`config.mk`:
```
export PLATFORM = asap7
export DESIGN_NAME = cmos_sensor_tx
export DESIGN_NICKNAME = d
export VERILOG_FILES = /design/src/rtl/cmos_sensor_tx_pkg.sv /design/src/rtl/cmos_sensor_tx_bar_gen.sv /design/src/rtl/cmos_sensor_tx.sv
export SDC_FILE = /design/constraint.sdc
export NUM_CORES = 1
export LEC_CHECK = 0
export BUFFER_PORTS_ARGS = -buffer_cell BUFx3_ASAP7_75t_R
export CAP_MARGIN = 10
export CORE_MARGIN = 1.2
export CORE_UTILIZATION = 65
export CORNER = BC
export CTS_CLUSTER_DIAMETER = 10
export DETAILED_ROUTE_END_ITERATION = 16
export GPL_ROUTABILITY_DRIVEN = 1
export PLACE_DENSITY = 0.88
export SETUP_SLACK_MARGIN = 15.0
export SKIP_LAST_GASP = 1
export SLEW_MARGIN = 20
export SYNTH_ARGS = -nofsm -noshare
export SYNTH_HDL_FRONTEND = slang
export SYNTH_SLANG_ARGS = --single-unit
```
`constraint.sdc`:
```
# times in ps, capacitances in fF
create_clock -name CMOS_PCLK -period 480 [get_ports CMOS_PCLK]
set_input_delay 0 -clock CMOS_PCLK [delete_from_list [all_inputs] [get_ports CMOS_PCLK]]
set_output_delay 0 -clock CMOS_PCLK [all_outputs]
set_load 1 [all_outputs]
```
`src/rtl/cmos_sensor_tx_pkg.sv`:
```
// Shared definitions for the CMOS sensor transmitter and its capture-side peers.
// Contents:
//   tx_state_t      - frame-level FSM encoding (IDLE/SYNC/BACK/ACTIVE/FRONT)
//   DEF_*           - default 640x480 timing, shared with the capture block
//   RGB_*           - RGB565 colour-bar palette, left to right
//   bar_color()     - bar index (0..7) -> RGB565 colour
package cmos_sensor_tx_pkg;

    typedef enum logic [2:0] {
        ST_IDLE   = 3'd0,
        ST_SYNC   = 3'd1,
        ST_BACK   = 3'd2,
        ST_ACTIVE = 3'd3,
        ST_FRONT  = 3'd4
    } tx_state_t;

    localparam int DEF_H_ACTIVE = 640;
    localparam int DEF_H_BLANK  = 288;
    localparam int DEF_V_SYNC   = 3;
    localparam int DEF_V_BACK   = 17;
    localparam int DEF_V_ACTIVE = 480;
    localparam int DEF_V_FRONT  = 10;

    localparam logic [15:0] RGB_WHITE   = 16'hFFFF;
    localparam logic [15:0] RGB_YELLOW  = 16'hFFE0;
    localparam logic [15:0] RGB_CYAN    = 16'h07FF;
    localparam logic [15:0] RGB_GREEN   = 16'h07E0;
    localparam logic [15:0] RGB_MAGENTA = 16'hF81F;
    localparam logic [15:0] RGB_RED     = 16'hF800;
    localparam logic [15:0] RGB_BLUE    = 16'h001F;
    localparam logic [15:0] RGB_BLACK   = 16'h0000;

    function automatic logic [15:0] bar_color(input logic [2:0] bar);
        logic [15:0] rgb;
        case (bar)
            3'd0:    rgb = RGB_WHITE;
            3'd1:    rgb = RGB_YELLOW;
            3'd2:    rgb = RGB_CYAN;
            3'd3:    rgb = RGB_GREEN;
            3'd4:    rgb = RGB_MAGENTA;
            3'd5:    rgb = RGB_RED;
            3'd6:    rgb = RGB_BLUE;
            3'd7:    rgb = RGB_BLACK;
            default: rgb = RGB_BLACK;
        endcase
        return rgb;
    endfunction

endpackage

```
`src/rtl/cmos_sensor_tx_bar_gen.sv`:
```
// Colour-bar pattern source: maps a pixel index within the active line to
// one of eight equal-width RGB565 bars. Purely combinational.
// Ports:
//   pix_idx  in  PIX_W  pixel index within the line (0..H_ACTIVE-1)
//   rgb      out 16     RGB565 colour of the bar containing pix_idx
module cmos_sensor_tx_bar_gen
    import cmos_sensor_tx_pkg::*;
#(
    parameter int H_ACTIVE = DEF_H_ACTIVE,
    parameter int PIX_W    = $clog2(DEF_H_ACTIVE)
) (
    input  logic [PIX_W-1:0] pix_idx,
    output logic [15:0]      rgb
);

    logic [2:0] bar_s;

    // Bar index is the pixel index divided by the bar width (H_ACTIVE/8).
    always_comb begin
        bar_s = 3'(pix_idx / PIX_W'(H_ACTIVE / 8));
        rgb   = bar_color(bar_s);
    end

endmodule

```
`src/rtl/cmos_sensor_tx.sv`:
```
// OV7670-style sensor transmitter: emits VSYNC/HREF and an RGB565 byte stream
// (high byte first) in the CMOS_PCLK domain, sourced from internal colour bars
// or an external pixel source read with a one-cycle strobe.
// Ports:
//   CMOS_PCLK    in   1   byte clock, all outputs registered on posedge
//   iRST_N       in   1   asynchronous active-low reset
//   iEN          in   1   stream frames (sampled at frame boundary only)
//   iMODE        in   1   0 colour bars, 1 external pixels (sampled at SYNC entry)
//   oPIX_REQ     out  1   read strobe, two cycles ahead of the pixel's high byte
//   iPIX_DATA    in   16  external pixel, valid the cycle after oPIX_REQ
//   CMOS_VSYNC   out  1   high during sync lines and while idle
//   CMOS_HREF    out  1   high for 2*H_ACTIVE cycles on active lines
//   CMOS_DATA    out  8   byte stream, 0 outside HREF
//   oFRAME_DONE  out  1   pulse on the last cycle of each frame
//   oFRAME_CNT   out  8   completed frames, wrapping
module cmos_sensor_tx
    import cmos_sensor_tx_pkg::*;
#(
    parameter int H_ACTIVE = DEF_H_ACTIVE,
    parameter int H_BLANK  = DEF_H_BLANK,
    parameter int V_SYNC   = DEF_V_SYNC,
    parameter int V_BACK   = DEF_V_BACK,
    parameter int V_ACTIVE = DEF_V_ACTIVE,
    parameter int V_FRONT  = DEF_V_FRONT
) (
    input  logic        CMOS_PCLK,
    input  logic        iRST_N,
    input  logic        iEN,
    input  logic        iMODE,
    output logic        oPIX_REQ,
    input  logic [15:0] iPIX_DATA,
    output logic        CMOS_VSYNC,
    output logic        CMOS_HREF,
    output logic [7:0]  CMOS_DATA,
    output logic        oFRAME_DONE,
    output logic [7:0]  oFRAME_CNT
);

    localparam int LINE_T = 2 * H_ACTIVE + H_BLANK;
    localparam int BC_W   = $clog2(LINE_T);
    localparam int LC_W   = $clog2(V_SYNC + V_BACK + V_ACTIVE + V_FRONT + 1);
    localparam int PIX_W  = $clog2(H_ACTIVE);

    tx_state_t         state_r, next_state_s;
    logic [BC_W-1:0]   bc_r, next_bc_s;
    logic [LC_W-1:0]   lc_r, next_lc_s;
    logic              last_line_s;
    logic              mode_r;
    logic [7:0]        hold_lo_r;
    logic              next_href_s, next_hi_byte_s, before_active_s;
    logic              next_req_s, next_done_s;
    logic [7:0]        next_data_s;
    logic [PIX_W-1:0]  pix_idx_s;
    logic [15:0]       bar_rgb_s;
    logic              vsync_r, href_r, req_r, done_r;
    logic [7:0]        data_r, frame_cnt_r;

    // Flags the final line of the current vertical region.
    always_comb begin
        case (state_r)
            ST_SYNC:   last_line_s = (lc_r == LC_W'(V_SYNC - 1));
            ST_BACK:   last_line_s = (lc_r == LC_W'(V_BACK - 1));
            ST_ACTIVE: last_line_s = (lc_r == LC_W'(V_ACTIVE - 1));
            ST_FRONT:  last_line_s = (lc_r == LC_W'(V_FRONT - 1));
            default:   last_line_s = 1'b0;
        endcase
    end

    // Next frame position: byte counter within line, line counter within region, region.
    always_comb begin
        next_state_s = state_r;
        next_bc_s    = bc_r;
        next_lc_s    = lc_r;
        if (state_r == ST_IDLE) begin
            next_bc_s = {BC_W{1'b0}};
            next_lc_s = {LC_W{1'b0}};
            if (iEN) begin
                next_state_s = ST_SYNC;
            end else begin
                next_state_s = ST_IDLE;
            end
        end else if (bc_r == BC_W'(LINE_T - 1)) begin
            next_bc_s = {BC_W{1'b0}};
            if (last_line_s) begin
                next_lc_s = {LC_W{1'b0}};
                case (state_r)
                    ST_SYNC:   next_state_s = ST_BACK;
                    ST_BACK:   next_state_s = ST_ACTIVE;
                    ST_ACTIVE: next_state_s = ST_FRONT;
                    ST_FRONT:  next_state_s = iEN ? ST_SYNC : ST_IDLE;
                    default:   next_state_s = ST_IDLE;
                endcase
            end else begin
                next_lc_s = lc_r + LC_W'(1);
            end
        end else begin
            next_bc_s = bc_r + BC_W'(1);
        end
    end

    // Pixel under the byte about to be driven.
    always_comb begin
        pix_idx_s = PIX_W'(next_bc_s >> 1);
    end

    cmos_sensor_tx_bar_gen #(
        .H_ACTIVE (H_ACTIVE),
        .PIX_W    (PIX_W)
    ) u_bar_gen (
        .pix_idx (pix_idx_s),
        .rgb     (bar_rgb_s)
    );

    // Output values for the next position. The read strobe leads the high byte by
    // two cycles, so pixel 0 is requested two cycles before the end of the line
    // preceding every active line (including the last back-porch line).
    always_comb begin
        next_href_s     = (next_state_s == ST_ACTIVE) && (next_bc_s < BC_W'(2 * H_ACTIVE));
        next_hi_byte_s  = ~next_bc_s[0];
        before_active_s = ((next_state_s == ST_BACK) && (next_lc_s == LC_W'(V_BACK - 1))) ||
                          ((next_state_s == ST_ACTIVE) && (next_lc_s != LC_W'(V_ACTIVE - 1)));
        next_req_s      = mode_r &&
                          ((next_href_s && next_hi_byte_s && (next_bc_s < BC_W'(2 * H_ACTIVE - 2))) ||
                           ((next_bc_s == BC_W'(LINE_T - 2)) && before_active_s));
        next_done_s     = (next_state_s == ST_FRONT) && (next_lc_s == LC_W'(V_FRONT - 1)) &&
                          (next_bc_s == BC_W'(LINE_T - 1));
        if (!next_href_s) begin
            next_data_s = 8'h00;
        end else if (mode_r) begin
            // High byte goes straight out from the source; low byte comes from the hold register.
            next_data_s = next_hi_byte_s ? iPIX_DATA[15:8] : hold_lo_r;
        end else begin
            next_data_s = next_hi_byte_s ? bar_rgb_s[15:8] : bar_rgb_s[7:0];
        end
    end

    // Frame FSM, counters and registered outputs.
    always_ff @(posedge CMOS_PCLK or negedge iRST_N) begin
        if (!iRST_N) begin
            state_r     <= ST_IDLE;
            bc_r        <= {BC_W{1'b0}};
            lc_r        <= {LC_W{1'b0}};
            mode_r      <= 1'b0;
            hold_lo_r   <= 8'h00;
            vsync_r     <= 1'b1;
            href_r      <= 1'b0;
            data_r      <= 8'h00;
            req_r       <= 1'b0;
            done_r      <= 1'b0;
            frame_cnt_r <= 8'h00;
        end else begin
            state_r <= next_state_s;
            bc_r    <= next_bc_s;
            lc_r    <= next_lc_s;
            if ((state_r != ST_SYNC) && (next_state_s == ST_SYNC)) begin
                mode_r <= iMODE;
            end
            // The pixel is captured on the edge that starts its high byte; only the
            // low half has to be kept for the following cycle.
            if (next_href_s && next_hi_byte_s) begin
                hold_lo_r <= iPIX_DATA[7:0];
            end
            vsync_r <= (next_state_s == ST_IDLE) || (next_state_s == ST_SYNC);
            href_r  <= next_href_s;
            data_r  <= next_data_s;
            req_r   <= next_req_s;
            done_r  <= next_done_s;
            if (next_done_s) begin
                frame_cnt_r <= frame_cnt_r + 8'd1;
            end
        end
    end

    assign CMOS_VSYNC  = vsync_r;
    assign CMOS_HREF   = href_r;
    assign CMOS_DATA   = data_r;
    assign oPIX_REQ    = req_r;
    assign oFRAME_DONE = done_r;
    assign oFRAME_CNT  = frame_cnt_r;

endmodule

```
==> summary.txt, run 1 <==
outcome: finished clean
Pre-Repair DR Iteration Count: 6
Slew Limit Headroom: 0.4874
CP most frequent cell: AND2x2
CP top delay family: simple AND/OR/NAND/NOR gates
Max-Cap Viols: 0
HP Class: in2reg
final net count: 526
top_reg_cell synth: DFFASRHQNx1
Async SR Flop Fraction: 1.000
final RePlAce weighted congestion: 0.5861
antenna-violating nets left: 0
Vias/cell: 7.093
Setup Fix Bufs, Post-CTS: 0
Synth Instances: 391
largest net degree at the start of global routing: 53
Worst-Skew Late Latency: 44 ps
crit path cell chain: OR4x1, NOR2x1, AND2x2, AND5x2, AO21x1, AOI211x1, OR5x1, BUFx3, OAI21x1, AND2x2
Worst Max-Slew Pin Slew: 164.0 ps
period utilization: 0.8355
Seq cells post-synth: 52
standard-cell rows: 32
WS Path Type: reg2reg
first-pass GRT wire length: 1753 um
DP HPWL: 742.9 um
Cell variety after synth: 41
final setup violation count: 0
WL final: 1051 um
fmax: 2493 MHz
RSZ-0062 raised after global routing: false
Tmin final: 401.1 ps
Avg Inst Size Synth: 0.1355 um2
PD cells: 6068 mW/mm2
Remaining Overflow, GRT: 0
Final Skew: 5.828 ps
Synth area leaders: DFFASRHQNx1 37%, NOR2x1 4.5%, OR4x1 4.2%, OR3x1 4.0%, AO21x1 3.8%
Post-synth top cells: 52 x DFFASRHQNx1, 40 x INVx1, 27 x NOR2x1, 24 x OR3x1, 23 x AO21x1
final slew viol count: 0
Non-Filler Cell Area, Final: 62.13 um2
Synth Cell Area: 52.97 um2
Critical Path AT: 432 ps
Synthesis Warnings: 1
Critical-path top delay cell: DFFASRHQNx1
Sink Count: 52
Initial Util: 0.6839
Die Y: 11.43 um
most common cell in the synthesized netlist: DFFASRHQNx1
Worst Setup Start Kind: flop
via count: 4050
share of cells above drive strength 1: 0.3235
Worst-path clk slew: 35 ps
Area growth syn-to-layout: 17.29%
Root Buffer: BUFx2
minimum hold slack: 2.639 ps
CP bufs+invs: 1
CP max FO: 13
share of the synthesized area in the top cell type: 0.3721
die width: 11.43 um
leakage: 35.40 nW
initial DRC count: 183
n_diodes: 0
CTS max path bufs: 2
area of the core: 77.45 um2
Critical Path RT: 511 ps
H-tree depth: 2
DRC: 0
crit-path max cell delay: 68 ps
io pins: 40
sequential cell area fraction in the yosys report: 0.3721
CP Capture Type: flop
CTS tree: built
final hold violations: 0
vias in the first global route: 3761
die area: 130.6 um2
Total Routing Usage GR: 0.09841
setup_tns: 0 ps
total CTS buffers: 5
VDD IR max: 1.948 mV
routed length per instance: 1.841 um
buffers added on ports: 39
cell taking the most area after synthesis: DFFASRHQNx1
placed cell areas: 58.60 um2
layer usage:
metal,global-route usage,routed length [um],vias up,share of wire
M1,-,-,1536,-
M2,0.2201,342,2186,0.33
M3,0.2097,557,296,0.53
M4,0.01973,113,32,0.11
M5,0.02810,38,0,0.036
M6,0,0,0,0
M7,0,0,-,0
worst paths after layout:
check / end / startpoint / slack (ps) / cells after the start
max: hold_lo_r[4]$_DFFE_PN0P_ / bc_r[0]$_DFF_PN0_ / 79 / 10
min: CMOS_DATA[0]$_DFF_PN0_ / iPIX_DATA[8] / 3 / 6
max reg2reg: hold_lo_r[4]$_DFFE_PN0P_ / bc_r[0]$_DFF_PN0_ / 79 / 10
min reg2reg: oFRAME_CNT[7]$_DFFE_PN0P_ / oFRAME_CNT[7]$_DFFE_PN0P_ / 42 / 2
max in group asynchronous: CMOS_VSYNC$_DFF_PN1_ / iRST_N / 414 / 3
min in group asynchronous: oFRAME_CNT[6]$_DFFE_PN0P_ / iRST_N / 7 / 3
final cells by class:
type / instances / area (um2)
well taps: 64 / 1.866
multi-input cells: 273 / 29.32
flip-flops and latches: 52 / 19.71
tie cells: 52 / 2.274
fillers: 352 / 15.32
repair buffers: 82 / 6.590
inverters: 40 / 1.750
clock inverters: 2 / 0.1750
clock buffers: 6 / 0.4374
cells in the final DEF, fill, tap and decap left out, types with 2 or more instances in the layout:
cell type and count:
AO211x2 2, XNOR2x2 10, OR5x1 12, OR4x1 22
BUFx3 42, OAI21x1 15, XOR2x2 3, OA21x2 15
NOR2x1 27, NAND3x1 2, NAND2x1 21, MAJx2 2
AND5x1 4, OR3x1 24, OR2x2 8, OA211x2 4
AND3x1 16, BUFx2 46, NOR3x1 3, TIEHIx1 52
AND2x2 22, AOI21x1 9, DFFASRHQNx1 52, INVx1 40
AOI211x1 2, AND4x1 6, XNOR2x1 7, AO221x1 3
AO21x1 23, OR3x2 2
logic make-up after synthesis:
| kind of cell | Yosys count | share of synthesized area |
|---|---|---|
| adders and majority gates | 2 | 0.004955 |
| and+or+nand+nor | 171 | 0.3110 |
| AOI/OAI and AO/OA | 80 | 0.1751 |
| other | 1 | 0.0008258 |
| buffers and inverters | 65 | 0.07349 |
| xor gates and xnor gates | 20 | 0.06248 |
| DFF | 52 | 0.3721 |
report_power, final:
group | internal [W] | total [W] | switching [W] | leakage, nW
clock network | 0.0000201 | 0.0000729 | 0.0000528 | 0.391
registers | 0.000135 | 0.000161 | 0.0000259 | 5.86
logic | 0.0000705 | 0.000144 | 0.0000731 | 29.2
total | 0.000225 | 0.000377 | 0.000152 | 35.4
flip-flops by register name (all words and copies together) (netlist names):
name / flops
CMOS_DATA: 8
CMOS_HREF: 1
CMOS_VSYNC: 1
bc_r: 11
hold_lo_r: 8
lc_r: 9
mode_r: 1
oFRAME_CNT: 8
oFRAME_DONE: 1
oPIX_REQ: 1
state_r: 3
repair_timing:
action	4_1_cts	5_1_grt
hold endpoints to repair	69	1
hold buffers	38	2
gates resized for setup	0	0
per-stage QoR:
| step | power (W) | instances | util | setup slack, ps |
|---|---|---|---|---|
| global placement | 0.0002948 | 523 | 0.7566 | 95.35 |
| floorplan | 0.0002865 | 442 | - | 145.5 |
| CTS | 0.0003745 | 569 | 0.8003 | 83.11 |
| detailed placement | 0.0002974 | 523 | 0.7566 | 88.47 |
| global route | 0.0003895 | 571 | 0.8021 | 70.54 |
| finish | 0.0003770 | 571 | 0.8021 | 78.95 |
tightest hold or removal path, cell delays in order:
cell and delay (ps):
BUFx2 10, BUFx3 11, BUFx2 12, NAND2x1 8
AO21x1 14, AOI21x1 7
Power figures use the tool's default switching activity.
==> run 2, diff against run 1 <==
CORE_UTILIZATION = 54   (was 65)
PLACE_DENSITY = 0.78   (was 0.88)
clock period = 343 ps   (was 480 ps; I/O delays follow)
==> summary.txt, run 2 (same netlist as run 1, synthesis figures left out) <==
HP Class: in2reg
clock power share: 0.206 (+0.013)
Slew Limit Headroom: 0.4337 (-0.05374)
busiest layer in global routing: M3
routed length per instance: 1.833 um (-0.41%)
CP Capture Type: flop
Remaining Overflow, GRT: 0 (unchanged)
Die Y: 12.30 um (+7.7%)
RSZ-0062 raised after global routing: true
Largest regs: bc_r (11), lc_r (9)
M2 global-route usage: 0.1900 (-0.03012)
H-tree depth: 2 (unchanged)
CP max FO: 8 (-5)
M3 Usage GRT: 0.2064 (-0.003245)
largest net degree at the start of global routing: 53 (unchanged)
DP Worst Slack: 6.954 ps (-81.51 ps)
largest reg by FF count: bc_r
io pins: 40 (unchanged)
Worst Setup Start Kind: flop
share of cells above drive strength 1: 0.3968 (+0.07330)
cell-internal power: 0.0003752 W (+67%)
via count: 4234 (+4.5%)
Area growth syn-to-layout: 27.72%
DP HPWL: 810.7 um (+9.1%)
M2 WL: 390 um (+14%)
max FFs per register: 11 (unchanged)
period utilization: 0.9655 (+0.1300)
Root Buffer: BUFx2
PD cells: 8980 mW/mm2 (+48%)
n_diodes: 0 (unchanged)
GR Layer Usage M4: 0.01404 (-0.005689)
dpl cells: 556 (+6.3%)
Pre-Repair DR Iteration Count: 4 (-2)
die width: 12.30 um (+7.7%)
Sink Count: 52 (unchanged)
leakage: 42.47 nW (+20%)
Comb power frac: 0.450 (+0.069)
Max-Cap Viols: 0 (unchanged)
Critical Path AT: 362 ps (-70 ps)
Flop pwr share: 0.344 (-0.082)
final slew viol count: 0 (unchanged)
WL final: 1153 um (+9.7%)
final core utilization: 0.7082 (-0.09397)
Total Routing Usage GR: 0.09050 (-0.007906)
total CTS buffers: 5 (unchanged)
buffers added on ports: 39 (unchanged)
standard-cell rows: 36 (+13%)
final RePlAce weighted congestion: 0.6073 (+3.6%)
Initial Util: 0.5545 (-0.1294)
Vias/cell: 6.731 (-5.1%)
outcome: finished clean
final net count: 576 (+9.5%)
Worst Max-Slew Pin Slew: 181.2 ps (+17.20 ps)
Worst-Skew Late Latency: 46 ps (+2 ps)
WS Path Type: reg2reg
commonest non-fill, non-tap cell in the layout: BUFx3
Tmin final: 331.2 ps (-69.89 ps)
DR WL M4: 92 um (-19%)
PnR worst setup slack: 11.83 ps (-67.11 ps)
die area: 151.4 um2 (+16%)
setup_tns: 0 ps (unchanged)
fmax: 3020 MHz (+21%)
DRC: 0 (unchanged)
Critical Path RT: 374 ps (-137 ps)
area of the core: 95.53 um2 (+23%)
CTS tree: built
first-pass GRT wire length: 1817 um (+3.7%)
Sw Share: 0.3824 (-0.02015)
CTS max path bufs: 2 (unchanged)
initial DRC count: 108 (-41%)
final setup violation count: 0 (unchanged)
final hold violations: 0 (unchanged)
most frequent cells in the layout: 88 x BUFx3, 52 x DFFASRHQNx1, 52 x TIEHIx1
VDD IR max: 3.593 mV (+84%)
antenna-violating nets left: 0 (unchanged)
Worst-path clk slew: 36 ps (about the same)
vias in the first global route: 3952 (+5.1%)
FILL cells: 492 (+40%)
Sw Pwr: 0.0002323 W (+53%)
Final Skew: 6.594 ps (+0.7662 ps)
M3 WL post-DR: 635 um (+14%)
Finished Layout Cells: 629 (+10%)
-- run 2: per-layer routing --
metal	vias to the layer above	part of all wire
M5	0	0.029
M6	0	0
M3	259	0.55
M2	2302	0.34
M7	-	0
M1	1635	-
M4	38	0.080
-- run 2: path summary, 6_finish.rpt --
kind                                            from  cells past startpoint                         to  slack (ps)
max                                bc_r[2]$_DFF_PN0_                      9  oFRAME_CNT[6]$_DFFE_PN0P_          12
min                                    iPIX_DATA[12]                      6     CMOS_DATA[4]$_DFF_PN0_           3
max reg2reg                        bc_r[2]$_DFF_PN0_                      9  oFRAME_CNT[6]$_DFFE_PN0P_          12
min reg2reg                oFRAME_CNT[7]$_DFFE_PN0P_                      2  oFRAME_CNT[7]$_DFFE_PN0P_          42
max in group asynchronous                     iRST_N                      3       CMOS_VSYNC$_DFF_PN1_         269
min in group asynchronous                     iRST_N                      3          bc_r[8]$_DFF_PN0_           3
-- run 2: area by class of cell --
cell class	count	area (um2)	area share
well taps	72	2.100	0.03103
tie cells	52	2.274	0.03362
multi-input cells	273	29.60	0.4375
clock inverters	2	0.4082	0.006034
clock buffers	6	0.5978	0.008836
inverters	40	1.779	0.02629
repair buffers	132	11.18	0.1653
flip-flops and latches	52	19.71	0.2914
-- run 2: worst max-delay path: stages, from the launching register on --
cell,delay [ps]
DFFASRHQNx1,49
BUFx3,17
OR5x1,46
OR5x1,40
XOR2x2,22
OA33x2,28
AO211x2,18
OR5x2,47
OR5x1,39
XNOR2x1,10
-- run 2: power by group through the flow --
stage / registers, W / clock network (W) / logic [W]
after detailed placement: 0.000216 / 0 / 0.000221
after global placement: 0.000217 / 0 / 0.000219
after floorplan: 0.000213 / 0 / 0.000189
after global routing: 0.000210 / 0.000131 / 0.000283
final: 0.000209 / 0.000125 / 0.000273
after CTS: 0.000209 / 0.000126 / 0.000262
-- run 2: metrics by stage --
stage,hold slack [ps],power (W),area [um2]
global placement,14.24,0.0004354,61.13
CTS,2.158,0.0005967,66.34
finish,3.008,0.0006075,67.65
floorplan,-25.79,0.0004024,55.27
global route,2.067,0.0006238,67.65
detailed placement,15.35,0.0004378,61.13
-- run 2: timing repair --
item | 4_1_cts | 5_1_grt
cloned | 0 | 2
setup buffers | 11 | 12
resized for setup | 4 | 4
pin swaps | 7 | 6
hold buffers | 40 | 0
hold endpoints to repair | 69 | 0
endpoints found under the setup margin | 19 | 20
==> run 3, diff against run 2 <==
RECOVER_POWER = 25   (was default)
==> summary.txt, run 3 (same netlist as run 1, synthesis figures left out) <==
Pre-Repair DR Iteration Count: 4 (unchanged)
die width: 12.30 um (unchanged)
standard-cell rows: 36 (unchanged)
CTS max path bufs: 2 (unchanged)
Tmin final: 331.2 ps (unchanged)
initial DRC count: 108 (unchanged)
hold_sp: iPIX_DATA[12]
crit path from: bc_r[2]$_DFF_PN0_
io pins: 40 (unchanged)
R2R depth: 9 (unchanged)
commonest non-fill, non-tap cell in the layout: BUFx3
CP max FO: 8 (unchanged)
area of the core: 95.53 um2 (unchanged)
WS Path Type: reg2reg
CTS tree: built
Vias/cell: 6.728 (about the same)
Final Skew: 6.594 ps (unchanged)
WL final: 1153 um (unchanged)
Remaining Overflow, GRT: 0 (unchanged)
Sink Count: 52 (unchanged)
Root Buffer: BUFx2
Non-Filler Cell Area, Final: 67.64 um2 (about the same)
H-tree depth: 2 (unchanged)
Critical Path AT: 362 ps (about the same)
routed length per instance: 1.833 um (unchanged)
M3 WL post-DR: 635 um (unchanged)
leakage: 42.45 nW (about the same)
CP Capture Type: flop
total CTS buffers: 5 (unchanged)
fmax: 3020 MHz (unchanged)
Max-Cap Viols: 0 (unchanged)
most frequent cells in the layout: 87 x BUFx3, 52 x DFFASRHQNx1, 52 x TIEHIx1
DR WL M4: 92 um (unchanged)
Area growth syn-to-layout: 27.69% (about the same)
PD cells: 8981 mW/mm2 (about the same)
Finished Layout Cells: 629 (unchanged)
max FFs per register: 11 (unchanged)
final hold violations: 0 (unchanged)
Initial Util: 0.5545 (unchanged)
VDD IR max: 3.593 mV (about the same)
Worst Max-Slew Pin Slew: 181.2 ps (+0.0009613 ps)
Total Routing Usage GR: 0.09050 (unchanged)
die area: 151.4 um2 (unchanged)
Worst-Skew Late Latency: 46 ps (about the same)
outcome: finished clean
DRC: 0 (unchanged)
antenna-violating nets left: 0 (unchanged)
final net count: 576 (unchanged)
period utilization: 0.9655 (unchanged)
setup_tns: 0 ps (unchanged)
M2 WL: 390 um (unchanged)
hold depth: 6 (unchanged)
largest reg by FF count: bc_r
Slew Limit Headroom: 0.4336 (about the same)
dpl cells: 556 (unchanged)
share of cells above drive strength 1: 0.3968 (unchanged)
placed cell areas: 61.13 um2 (unchanged)
first-pass GRT wire length: 1817 um (unchanged)
RR Endpoint: oFRAME_CNT[6]$_DFFE_PN0P_
R2R Path Start: bc_r[2]$_DFF_PN0_
final RePlAce weighted congestion: 0.6073 (unchanged)
HP Class: in2reg
DP HPWL: 810.7 um (unchanged)
Largest regs: bc_r (11), lc_r (9)
Die Y: 12.30 um (unchanged)
buffers added on ports: 39 (unchanged)
n_diodes: 0 (unchanged)
Worst-path clk slew: 36 ps (about the same)
Worst Setup Start Kind: flop
R2R Setup Slk: 12 ps (about the same)
highest routed layer: M5
final slew viol count: 0 (unchanged)
RSZ-0062 raised after global routing: true
vias in the first global route: 3952 (unchanged)
FILL cells: 493 (+0.20%)
Min-Delay Endpoint: CMOS_DATA[4]$_DFF_PN0_
final setup violation count: 0 (unchanged)
via count: 4232 (-0.047%)
largest net degree at the start of global routing: 53 (unchanged)
Critical Path RT: 374 ps (about the same)
-- run 3: cell count changes in the layout (fill, tap and decap cells not counted) --
cell	previous run	this run
BUFx3	88	87
BUFx2	45	46
-- run 3: per-layer routing --
| metal | GRT usage | vias to the layer above |
|---|---|---|
| M1 | - | 1635 |
| M7 | 0 | - |
| M2 | 0.1900 | 2300 |
| M4 | 0.01404 | 38 |
| M5 | 0.02513 | 0 |
| M3 | 0.2064 | 259 |
| M6 | 0 | 0 |
-- run 3: repair_timing --
| item | 4_1_cts | 5_1_grt |
|---|---|---|
| hold endpoints to repair | 69 | 0 |
| hold buffers | 40 | 0 |
| pin swaps | 7 | 6 |
| resized for setup | 4 | 4 |
| setup endpoints to repair | 19 | 20 |
| gates cloned | 0 | 2 |
| setup buffers | 11 | 12 |
-- run 3: worst max-delay path by stage --
stage / end / slack (ps) / cells past startpoint
2_1_floorplan: oFRAME_CNT[3]$_DFFE_PN0P_ / 15 / 13
6_report: oFRAME_CNT[6]$_DFFE_PN0P_ / 12 / 9
5_1_grt: oFRAME_CNT[3]$_DFFE_PN0P_ / 8 / 9
3_3_place_gp: oFRAME_CNT[6]$_DFFE_PN0P_ / 11 / 8
4_1_cts: oFRAME_CNT[3]$_DFFE_PN0P_ / 16 / 11
3_5_place_dp: oFRAME_CNT[3]$_DFFE_PN0P_ / 7 / 8
-- run 3: cell type report --
| cell class | instances | area, um2 | share of cell area |
|---|---|---|---|
| clock buffer | 6 | 0.5978 | 0.008838 |
| clock inverter | 2 | 0.4082 | 0.006036 |
| inverter | 40 | 1.779 | 0.02630 |
| multi-input combinational | 273 | 29.60 | 0.4376 |
| sequential | 52 | 19.71 | 0.2914 |
| tap | 72 | 2.100 | 0.03104 |
| tie | 52 | 2.274 | 0.03363 |
| timing repair buffer | 132 | 11.17 | 0.1651 |
-- run 3: per-stage QoR --
stage          hold WS (ps)    util  total power (W)  setup WS (ps)
6_report              3.008  0.7080        0.0006074          11.83
5_1_grt               2.067  0.7080        0.0006237          7.648
4_1_cts               2.158  0.6944        0.0005967          15.69
2_1_floorplan        -25.79       -        0.0004024          14.51
3_5_place_dp          15.35  0.6400        0.0004378          6.954
3_3_place_gp          14.24  0.6400        0.0004354          11.00
-- run 3: critical path: stages, from the launching register on --
cell and delay, ps:
DFFASRHQNx1 49, BUFx3 17, OR5x1 46, OR5x1 40, XOR2x2 22, OA33x2 28
AO211x2 18, OR5x2 47, OR5x1 39, XNOR2x1 10
-- run 3: power by group --
| group | switching, W | internal [W] | leakage [nW] |
|---|---|---|---|
| Sequential | 0.0000208 | 0.000188 | 5.86 |
| Combinational | 0.000132 | 0.000141 | 36.0 |
| Clock | 0.0000797 | 0.0000455 | 0.605 |
| Total | 0.000232 | 0.000375 | 42.5 |
